`src/rtl/led_pattern_seq.sv`:
```
// Multi-channel LED sequencer advanced by an external timebase tick.
// Each channel is OFF, ON, PATTERN or TOGGLE over a frame of FRAME_LEN ticks.
// Build option LED_SEQ_SHADOW_EN: when defined, config writes go to per-channel
// shadow registers and are committed on frame wrap or while the sequencer is
// frozen (enable=0); when undefined, writes land directly in the active config.
module led_pattern_seq #(
  parameter int unsigned NUM_LEDS  = 2,
  parameter int unsigned FRAME_LEN = 16,
  parameter int unsigned PW        = (NUM_LEDS > 1) ? $clog2(NUM_LEDS) : 1,
  parameter int unsigned FW        = $clog2(FRAME_LEN)
) (
  input  logic                 clk,
  input  logic                 rst,
  input  logic                 tick_i,
  input  logic                 enable_i,
  input  logic                 cfg_we_i,
  input  logic [PW-1:0]        cfg_led_i,
  input  logic [1:0]           cfg_mode_i,
  input  logic [FRAME_LEN-1:0] cfg_pattern_i,
  output logic [NUM_LEDS-1:0]  led_o,
  output logic [FW-1:0]        frame_pos_o,
  output logic                 frame_wrap_o,
  output logic                 cfg_pending_o,
  output logic                 cfg_err_o
);

  typedef enum logic [1:0] {ModeOff, ModeOn, ModePattern, ModeToggle} mode_e;

  logic [FW-1:0]        pos_q, pos_d, pos_next;
  logic [NUM_LEDS-1:0]  led_q, led_d;
  logic                 wrap_q, wrap_d;
  logic                 err_q, err_d;
  logic                 advance, wr_valid;
  logic [NUM_LEDS-1:0]  wr_hit;

  mode_e                act_mode_q [NUM_LEDS];
  mode_e                act_mode_d [NUM_LEDS];
  logic [FRAME_LEN-1:0] act_pat_q  [NUM_LEDS];
  logic [FRAME_LEN-1:0] act_pat_d  [NUM_LEDS];

  // Frame position, write decode and one-cycle status pulses
  always_comb begin
    advance  = tick_i & enable_i;
    pos_next = (pos_q == FW'(FRAME_LEN - 1)) ? '0 : pos_q + 1'b1;
    pos_d    = advance ? pos_next : pos_q;
    wrap_d   = advance && (pos_next == '0);
    wr_valid = cfg_we_i && (32'(cfg_led_i) < NUM_LEDS);
    err_d    = cfg_we_i && !wr_valid;
    for (int i = 0; i < NUM_LEDS; i++) begin
      wr_hit[i] = wr_valid && (32'(cfg_led_i) == i);
    end
  end

`ifdef LED_SEQ_SHADOW_EN
  mode_e                shd_mode_q [NUM_LEDS];
  mode_e                shd_mode_d [NUM_LEDS];
  logic [FRAME_LEN-1:0] shd_pat_q  [NUM_LEDS];
  logic [FRAME_LEN-1:0] shd_pat_d  [NUM_LEDS];
  logic [NUM_LEDS-1:0]  dirty_q, dirty_d;
  logic                 commit;

  // Commit uses pre-edge shadows; a coincident write refills the shadow and stays dirty
  always_comb begin
    commit = (advance && (pos_next == '0)) || !enable_i;
    for (int i = 0; i < NUM_LEDS; i++) begin
      act_mode_d[i] = (commit && dirty_q[i]) ? shd_mode_q[i] : act_mode_q[i];
      act_pat_d[i]  = (commit && dirty_q[i]) ? shd_pat_q[i]  : act_pat_q[i];
      shd_mode_d[i] = wr_hit[i] ? mode_e'(cfg_mode_i) : shd_mode_q[i];
      shd_pat_d[i]  = wr_hit[i] ? cfg_pattern_i       : shd_pat_q[i];
      dirty_d[i]    = (dirty_q[i] && !commit) || wr_hit[i];
    end
  end

  // Shadow config and dirty flags
  always_ff @(posedge clk) begin
    if (!rst) begin
      dirty_q <= '0;
      for (int i = 0; i < NUM_LEDS; i++) begin
        shd_mode_q[i] <= ModeOff;
        shd_pat_q[i]  <= '0;
      end
    end else begin
      dirty_q <= dirty_d;
      for (int i = 0; i < NUM_LEDS; i++) begin
        shd_mode_q[i] <= shd_mode_d[i];
        shd_pat_q[i]  <= shd_pat_d[i];
      end
    end
  end

  assign cfg_pending_o = |dirty_q;
`else
  // Direct writes: the new config is already visible to this edge's LED update
  always_comb begin
    for (int i = 0; i < NUM_LEDS; i++) begin
      act_mode_d[i] = wr_hit[i] ? mode_e'(cfg_mode_i) : act_mode_q[i];
      act_pat_d[i]  = wr_hit[i] ? cfg_pattern_i       : act_pat_q[i];
    end
  end

  assign cfg_pending_o = 1'b0;
`endif

  // Per-channel LED evaluation at the upcoming frame position
  always_comb begin
    led_d = led_q;
    if (advance) begin
      for (int i = 0; i < NUM_LEDS; i++) begin
        unique case (act_mode_d[i])
          ModeOff:     led_d[i] = 1'b0;
          ModeOn:      led_d[i] = 1'b1;
          ModePattern: led_d[i] = act_pat_d[i][pos_next];
          ModeToggle:  led_d[i] = led_q[i] ^ act_pat_d[i][pos_next];
          default:     led_d[i] = led_q[i];
        endcase
      end
    end
  end

  // Active config, position and output registers
  always_ff @(posedge clk) begin
    if (!rst) begin
      pos_q  <= '0;
      led_q  <= '0;
      wrap_q <= 1'b0;
      err_q  <= 1'b0;
      for (int i = 0; i < NUM_LEDS; i++) begin
        act_mode_q[i] <= ModeOff;
        act_pat_q[i]  <= '0;
      end
    end else begin
      pos_q  <= pos_d;
      led_q  <= led_d;
      wrap_q <= wrap_d;
      err_q  <= err_d;
      for (int i = 0; i < NUM_LEDS; i++) begin
        act_mode_q[i] <= act_mode_d[i];
        act_pat_q[i]  <= act_pat_d[i];
      end
    end
  end

  assign led_o        = led_q;
  assign frame_pos_o  = pos_q;
  assign frame_wrap_o = wrap_q;
  assign cfg_err_o    = err_q;

endmodule
```
`config.mk`:
```
export PLATFORM = ihp-sg13g2
export DESIGN_NAME = led_pattern_seq
export DESIGN_NICKNAME = d
export VERILOG_FILES = /design/src/rtl/led_pattern_seq.sv
export SDC_FILE = /design/constraint.sdc
export NUM_CORES = 1
export LEC_CHECK = 0
export ABC_AREA = 1
export BUFFER_PORTS_ARGS = -buffer_cell sg13g2_buf_2
export CAP_MARGIN = 20
export CORE_UTILIZATION = 35
export CTS_CLUSTER_DIAMETER = 60
export DETAILED_ROUTE_END_ITERATION = 16
export PLACE_DENSITY = 0.56
export REMOVE_ABC_BUFFERS = 1
export SLEW_MARGIN = 20
export SYNTH_ARGS = -nofsm -noshare
export SYNTH_HDL_FRONTEND = slang
export SYNTH_SLANG_ARGS = --single-unit
```
`constraint.sdc`:
```
create_clock -name clk -period 2.8 [get_ports clk]
set_input_delay 0.14 -clock clk [delete_from_list [all_inputs] [get_ports clk]]
set_output_delay 0.14 -clock clk [all_outputs]
set_load 0.01 [all_outputs]
```
==> results of run 1 <==
routing by layer:
layer / vias to the layer above / wire length (µm)
Metal3: 8 / 3846
Metal5: - / 0
Metal4: 0 / 18
Metal2: 862 / 4673
Metal1: 1124 / -
worst reg2reg max path, stage delays in order (launching register included):
cell and delay (ns):
dfrbpq_1 0.25, nand2_2 0.19, xnor2_1 0.40, inv_2 0.10
a21oi_1 0.09, nand3_1 0.10, nand2_1 0.07, nand2_2 0.06
nand3_1 0.04, nand2_1 0.05, nand2_1 0.04, a21oi_2 0.05
cell families (layout without fill, tap and decap cells):
group,after synthesis,in the layout,synth area share [%]
flip-flops,43,43,49.09
AND/OR/NAND/NOR,160,160,30.95
buffers and inverters,39,86,7.400
AO/OA/AOI/OAI,54,54,11.54
other,2,45,0.3383
XOR/XNOR,2,2,0.6765
cell usage after synthesis:
cell type,count
a21oi_1,34
a21oi_2,1
and2_1,4
and3_1,7
buf_1,5
buf_2,2
buf_4,2
buf_8,3
dfrbpq_1,43
inv_1,22
inv_2,3
inv_4,2
nand2_1,54
nand2_2,7
nand2b_1,17
nand3_1,22
nand3b_1,2
nor2_1,42
nor2_2,3
nor2b_1,2
o21ai_1,19
tiehi,1
tielo,1
xnor2_1,1
xor2_1,1
state kept, by name, summed over array words and instances (netlist names):
signal,flops
led_o,2
frame_wrap_o,1
frame_pos_o,4
act_mode_q,4
act_pat_q,32
path summary, 6_finish.rpt:
| kind | start | to | depth (start not counted) |
|---|---|---|---|
| min reg2reg | act_pat_q[0][0] | act_pat_q[0][0] | 2 |
| min | cfg_pattern_i[10] | act_pat_q[0][10] | 3 |
| max | frame_pos_o[1] | led_o[0] | 11 |
| max reg2reg | frame_pos_o[1] | led_o[0] | 11 |
layout make-up:
class | instances | area [µm²]
inverters | 27 | 163.3
repair buffers | 45 | 381.0
clock buffers | 9 | 130.6
tie cells | 45 | 326.6
clock inverters | 5 | 27.22
flip-flops and latches | 43 | 2107
multi-input cells | 216 | 1852
fillers | 783 | 6697
per-stage QoR:
step | hold WS [ns] | std cells | setup WS [ns] | total power (µW) | area (µm²)
CTS | 0.09229 | 390 | 1.256 | 1290 | 4988
detailed placement | 0.2972 | 376 | 1.273 | 1020 | 4830
global placement | 0.2940 | 376 | 1.230 | 1021 | 4830
global route | 0.08374 | 390 | 1.113 | 1339 | 4988
finish | 0.1006 | 390 | 1.247 | 1282 | 4988
floorplan | 0.2271 | 331 | 1.607 | 967.3 | 4449
power breakdown:
group          switching (µW)  internal, µW  total (µW)
Combinational            87.5          49.1         137
Sequential               7.37           866         874
Clock                     148           124         272
Total                     243          1040        1280
==> summary.md, run 1 <==
| Metric | Value |
|---|---|
| GRT Util Overall | `5.722%` |
| Reg clk slew, reported paths | `about 0.05 ns` |
| Netlist cell types | `25` |
| Reg2reg setup slack | `~1.2 ns` |
| Max-slew headroom | `between 80 and 90%` |
| Detailed Routing Iterations Pass 1 | `4` |
| Max IR drop VDD | `approximately 4.7 mV` |
| Drc violations | `0` |
| Die Width | `145.7 µm` |
| CTS Sinks | `43` |
| Clock latency on the worst-skew pair | `between 0.2 and 0.25 ns` |
| Busiest grt layer | `Metal2` |
| Flops & latches, synth | `43` |
| CP Data Required Time | `between 2 and 3 ns` |
| Largest cells by area after synthesis | `dfrbpq_1 49%, nand2_1 9.1%, a21oi_1 7.2%` |
| Worst-Margin Slew | `about 0.43 ns` |
| HP Class | `in2reg` |
| Die Y | `around 150 µm` |
| Hold Fails Final Rpt | `0` |
| Core Area | `about 0.012 mm²` |
| CTS Buffer Depth | `2` |
| Setup crit start kind | `register` |
| Row count | `28` |
| Commonest cells after routing, fill and taps aside | `54 x nand2_1, 43 x dfrbpq_1, 43 x tiehi` |
| Fmax | `about 640 MHz` |
| Pleak | `~0.42 µW` |
| Initial antenna violation count | `0` |
| Slew Limit Fails | `0` |
| First-pass GRT wire length | `roughly 13000 µm` |
| Total global routing overflow | `0` |
| DRT iter0 DRCs | `100` |
| Seq/Total Area, Yosys | `roughly half` |
| Metal3 Use GR | `a little under a tenth` |
| Vias in the first global route | `~2100` |
| Proportion of layout cells with a drive suffix above 1 | `roughly 14%` |
| Metal2 GRT Util | `about 14%` |
| Synthesis-to-layout area growth | `16.24%` |
| Total Nets Final | `between 400 and 500` |
| Via density | `5.113` |
| Root buffer cell | `buf_4` |
| CP dominant cell by count | `nand2_1` |
| Wirelength, routed | `8538 µm` |
| Routing usage on Metal4 | `0%` |
| WP buf/inv | `1` |
| Status | `finished, final reports clean` |
| Number of max-cap violations | `0` |
| Arrival time at the worst endpoint | `1.67 ns` |
| Max-fanout violation count | `0` |
| IO Count | `33` |
| Clock skew | `around 0.0044 ns` |
| Setup TNS Final | `0 ns` |
| Antenna viol nets, final | `0` |
| Largest net degree at the start of global routing | `9` |
| Critical Path End Type | `register` |
| Final setup vio count | `0` |
| Mean Syn Cell Area | `14.30 µm²` |
| Ys Warns | `1` |
| Post-synth top area cell | `dfrbpq_1` |
| Drt wl/cell | `roughly 22 µm` |
| Routability congestion estimate from global placement | `around 0.48` |
| Final Cycle Share | `between 50% and 60%` |
| Crit-path slowest cell | `xnor2_1` |
| I/O Buffers | `30` |
| Die area | `roughly 0.021 mm²` |
| Diodes inserted | `0` |
| CTS buffer count | `9` |
| Power Density | `about 260 mW/mm²` |
| Hold buffers post-CTS | `0` |
| CP max stage delay | `approximately 0.40 ns` |
| Final HPWL DP | `6880 µm` |
| H-tree depth | `3` |
| Share of the synthesized area in the top cell type | `49.09%` |
| Crit Path Max Fanout | `8` |
| Unrepaired setup endpoints after global routing | `false` |
| Tmin final | `between 1.5 and 2 ns` |
| Core Util, Final | `42.69%` |
| Tapcells | `0` |
| Via count | `about 2000` |
| Delay-heaviest family, CP | `simple AND/OR/NAND/NOR gates` |
| Worst-path cell chain | `nand2_2 > xnor2_1 > inv_2 > a21oi_1 > nand3_1 > nand2_1 > nand2_2 > nand3_1 > nand2_1 > nand2_1 > a21oi_2` |
| Setup bufs post-CTS | `0` |
| Initial core utilization | `about 37%` |
| Most common cell after layout, fill and taps aside | `nand2_1` |
| Post-Syn Area | `0.004291 mm²` |
| PostCTS Resize Cnt | `0` |
| Setup CP Type | `reg2reg` |
| Syn Inst Count | `300` |
| CTS tree | `done` |
Note: power is estimated with default switching activity, not from simulation.
==> run 2: changes to the inputs <==
- clock period: 2.8 -> 1.5 ns (I/O delays scaled with it)
==> summary.md, run 2 (synthesized netlist as in run 1, its figures left out) <==
| Metric | Value |
|---|---|
| First-pass GRT wire length | `~14000 µm` |
| Setup crit start kind | `register` |
| Largest Register | `act_pat_q` |
| Max-fanout violation count | `0` |
| Metal2 GRT Util | `14.59%` |
| Core Area | `approximately 0.012 mm²` |
| Die Width | `around 150 µm` |
| Worst-Margin Slew | `0.3048 ns` |
| Pleak | `0.4277 µW` |
| Root buffer cell | `buf_4` |
| Max reg flops | `32` |
| Total global routing overflow | `0` |
| Initial antenna violation count | `0` |
| Setup TNS Final | `0 ns` |
| Routing usage on Metal4 | `0%` |
| Reg2reg setup slack | `about 0.18 ns` |
| Fin area | `around 0.0050 mm²` |
| GRT Util Overall | `~5.8%` |
| Hold buffers post-CTS | `0` |
| Via count | `between 2000 and 2500` |
| Detailed Routing Iterations Pass 1 | `4` |
| CP Data Required Time | `approximately 1.6 ns` |
| Drt wl/cell | `between 20 and 25 µm` |
| Largest net degree at the start of global routing | `9` |
| Dpl cell area | `0.004844 mm²` |
| Pwr Total | `2381 µW` |
| Drc violations | `0` |
| Most common cell after layout, fill and taps aside | `nand2_1` |
| Power Density | `roughly 480 mW/mm²` |
| CTS Sinks | `43` |
| Hold Fails Final Rpt | `0` |
| DRT iter0 DRCs | `54` |
| Fmax | `around 760 MHz` |
| CTS buffer count | `9` |
| Busiest grt layer | `Metal2` |
| RR Startpoint | `frame_pos_o[1]` |
| Metal3 Use GR | `9.282%` |
| Placed Instances | `between 300 and 400` |
| Synthesis-to-layout area growth | `16.58%` |
| Final Cycle Share | `around nine tenths` |
| Setup CP Type | `reg2reg` |
| Setup bufs post-CTS | `0` |
| IO Count | `33` |
| Crit Path Max Fanout | `7` |
| Initial core utilization | `about 37%` |
| CTS tree | `done` |
| Diodes inserted | `0` |
| Clock skew | `0.004551 ns` |
| Crit path launch | `frame_pos_o[1]` |
| Max IR drop VDD | `6.719 mV` |
| Status | `finished, final reports clean` |
| R2R depth | `11` |
| Clock latency on the worst-skew pair | `about 0.23 ns` |
| FF-to-FF End | `led_o[0]` |
| Reg clk slew, reported paths | `0.05 ns` |
| Critical Path End Type | `register` |
| Via density | `5.214` |
| Wirelength, routed | `8320 µm` |
| Antenna viol nets, final | `0` |
| Routability congestion estimate from global placement | `~0.48` |
| Final setup vio count | `0` |
| Slew Limit Fails | `0` |
| PostCTS Resize Cnt | `0` |
| CTS Buffer Depth | `2` |
| Vias in the first global route | `approximately 2200` |
| Total Nets Final | `413` |
| Hold WS | `between 0.04 and 0.05 ns` |
| Max-slew headroom | `around 88%` |
| I/O Buffers | `30` |
| Tmin final | `about 1.3 ns` |
| Row count | `28` |
| Tapcells | `0` |
| Finished Layout Cells | `392` |
| H-tree depth | `3` |
| Worst setup endpoint | `led_o[0]` |
| Commonest cells after routing, fill and taps aside | `54 x nand2_1, 43 x dfrbpq_1, 43 x tiehi` |
| Number of max-cap violations | `0` |
| Die Y | `roughly 150 µm` |
| Die area | `roughly 0.021 mm²` |
| Proportion of layout cells with a drive suffix above 1 | `between 10% and 20%` |
| Unrepaired setup endpoints after global routing | `false` |
| HP Class | `in2reg` |
| Final HPWL DP | `6755 µm` |
| Arrival time at the worst endpoint | `1.44 ns` |
## run 2: cell count changes in the layout (fill, tap and decap cells not counted), sizes merged
cell | before | now
buf | 54 | 56
## run 2: cell type report
cell class              count  area (µm²)
clock buffers               9       130.6
clock inverters             5       27.22
fillers                   767        6682
inverters                  27       163.3
multi-input cells         216        1852
flip-flops and latches     43        2107
tie cells                  45       326.6
repair buffers             47       395.5
## run 2: worst min path at each step
stage,start,endpoint,depth (start not counted)
4_1_cts,cfg_pattern_i[10],act_pat_q[0][10],3
6_report,cfg_pattern_i[10],act_pat_q[0][10],3
5_1_grt,cfg_pattern_i[10],act_pat_q[0][10],3
3_3_place_gp,cfg_pattern_i[10],act_pat_q[0][10],3
2_1_floorplan,rst,frame_pos_o[0],2
3_5_place_dp,cfg_pattern_i[10],act_pat_q[0][10],3
## run 2: metal layers
metal / routed length, µm / share of wire [%]
Metal2: 4357 / 52
Metal3: 3784 / 45
Metal4: 178 / 2.1
Metal5: 0 / 0
## run 2: worst max-delay path, stage by stage (launching register included)
cell      delay (ns)
dfrbpq_1        0.25
nand2_2         0.10
xnor2_1         0.27
inv_2           0.08
a21oi_1         0.08
nand3_1         0.09
nand2_1         0.08
nand2_2         0.06
nand3_1         0.04
nand2_1         0.05
nand2_1         0.05
a21oi_2         0.05
## run 2: through the flow
stage	worst slack, ns	util (%)
3_3_place_gp	0.1641	41.46
3_5_place_dp	0.1401	41.46
2_1_floorplan	0.3068	-
5_1_grt	0.02449	42.81
6_report	0.1780	42.81
4_1_cts	0.1611	42.81
## run 2: power by group
group          internal (µW)  switching [µW]
registers               1620            13.1
logic                   92.1             163
clock network            230             264
total                   1940             441
==> run 3: changes to the inputs <==
- PLACE_DENSITY: 0.56 -> 0.59
==> summary.md, run 3 (synthesized netlist as in run 1, its figures left out) <==
| Metric | Value |
|---|---|
| Proportion of layout cells with a drive suffix above 1 | `roughly 15%` |
| Reg clk slew, reported paths | `~0.050 ns` |
| DRT iter0 DRCs | `approximately 110` |
| Setup crit start kind | `register` |
| Drt wl/cell | `about 22 µm` |
| Max IR drop VDD | `roughly 7.4 mV` |
| Crit Path Max Fanout | `7` |
| Total global routing overflow | `0` |
| I/O Buffers | `30` |
| Dpl cell area | `between 0.004 and 0.005 mm²` |
| Status | `finished, final reports clean` |
| WL Metal3 | `3950 µm` |
| HP Class | `in2reg` |
| Setup TNS Final | `0 ns` |
| Worst-Margin Slew | `approximately 0.32 ns` |
| Final Cycle Share | `89.82%` |
| First-pass GRT wire length | `13790 µm` |
| Detailed Routing Iterations Pass 1 | `4` |
| Routability congestion estimate from global placement | `roughly 0.48` |
| Tmin final | `approximately 1.3 ns` |
| Fin area | `between 0.005 and 0.006 mm²` |
| Largest Register | `act_pat_q` |
| Core Util, Final | `about 43%` |
| Die Width | `approximately 150 µm` |
| Tapcells | `0` |
| Pleak | `0.4301 µW` |
| Setup bufs post-CTS | `0` |
| Vias in the first global route | `approximately 2200` |
| Core Area | `around 0.012 mm²` |
| CTS Sinks | `43` |
| Row count | `28` |
| Largest net degree at the start of global routing | `9` |
| Number of max-cap violations | `0` |
| Hold Fails Final Rpt | `0` |
| Max reg flops | `32` |
| Metal2 wire length | `between 4000 and 5000 µm` |
| Critical Path End Type | `register` |
| Via density | `5.379` |
| Wirelength, routed | `about 8600 µm` |
| Hold WS | `a little under 0.04 ns` |
| Arrival time at the worst endpoint | `1.46 ns` |
| Most common cell after layout, fill and taps aside | `nand2_1` |
| Via count | `roughly 2100` |
| Hold buffers post-CTS | `0` |
| Synthesis-to-layout area growth | `16.79%` |
| CTS buffer count | `9` |
| Antenna viol nets, final | `0` |
| Power Density | `477.4 mW/mm²` |
| Slew Limit Fails | `0` |
| Max-fanout violation count | `0` |
| GRT Util Overall | `5.966%` |
| Commonest cells after routing, fill and taps aside | `54 x nand2_1, 43 x dfrbpq_1, 43 x tiehi` |
| Root buffer cell | `buf_4` |
| Max-slew headroom | `87.29%` |
| IO Count | `33` |
| Drc violations | `0` |
| CTS Buffer Depth | `2` |
| Die Y | `around 150 µm` |
| CP Data Required Time | `1.61 ns` |
| Total Nets Final | `about 410` |
| FILL cells | `762` |
| CTS tree | `done` |
| Setup CP Type | `reg2reg` |
| Clock skew | `between 0.007 and 0.008 ns` |
| H-tree depth | `3` |
| Final setup vio count | `0` |
| Die area | `around 0.021 mm²` |
| Initial core utilization | `a little under two fifths` |
| Clock latency on the worst-skew pair | `approximately 0.23 ns` |
| Initial antenna violation count | `0` |
| Diodes inserted | `0` |
| Final HPWL DP | `between 6000 and 7000 µm` |
| Metal4 WL | `approximately 300 µm` |
| Fmax | `742.3 MHz` |
run 3: per-layer routing:
layer   track usage, %  vias up  share of wire [%]
Metal1               -     1127                  -
Metal2           14.24      931                 51
Metal3           9.972       43                 46
Metal4          0.1515        2                3.4
Metal5               0        -              0.070
run 3: metrics by stage:
stage | cells | setup slack (ns) | power, µW
2_1_floorplan | 331 | 0.3068 | 1806
4_1_cts | 391 | 0.1500 | 2413
6_report | 391 | 0.1528 | 2392
3_5_place_dp | 377 | 0.1065 | 1906
3_3_place_gp | 377 | 0.1156 | 1905
5_1_grt | 391 | -0.002539 | 2508
run 3: critical path: stages, from the launching register on:
cell	delay (ns)
dfrbpq_1	0.27
nand2_2	0.10
xnor2_1	0.28
inv_2	0.09
a21oi_1	0.08
nand3_1	0.09
nand2_1	0.08
nand2_2	0.05
nand3_1	0.04
nand2_1	0.05
nand2_1	0.04
a21oi_2	0.05
run 3: where the power goes:
| group | internal [µW] | switching [µW] |
|---|---|---|
| sequential | 1620 | 14.2 |
| combinational | 93.7 | 162 |
| clock | 231 | 274 |
run 3: timing repair:
item | CTS | global route
setup endpoints to repair | 0 | 1
gates resized for setup | 0 | 1
endpoints found under the hold margin | 0 | 0
run 3: worst paths after layout:
path                   startpoint               end  slack [ns]  cells after the start
setup / recovery   frame_pos_o[1]          led_o[0]        0.15                     11
hold / removal                rst  act_pat_q[0][14]        0.04                      2
setup reg to reg   frame_pos_o[1]          led_o[0]        0.15                     11
hold reg to reg   act_pat_q[0][0]   act_pat_q[0][0]        0.31                      2
run 3: final cells by class:
| cell class | instances | area (µm²) | share of cell area (%) |
|---|---|---|---|
| Sequential cell | 43 | 2107 | 42.03 |
| Multi-Input combinational cell | 216 | 1856 | 37.04 |
| Timing Repair Buffer | 46 | 401.0 | 8.001 |
| Tie cell | 45 | 326.6 | 6.517 |
| Inverter | 27 | 163.3 | 3.259 |
| Clock buffer | 9 | 130.6 | 2.607 |
| Clock inverter | 5 | 27.22 | 0.5431 |
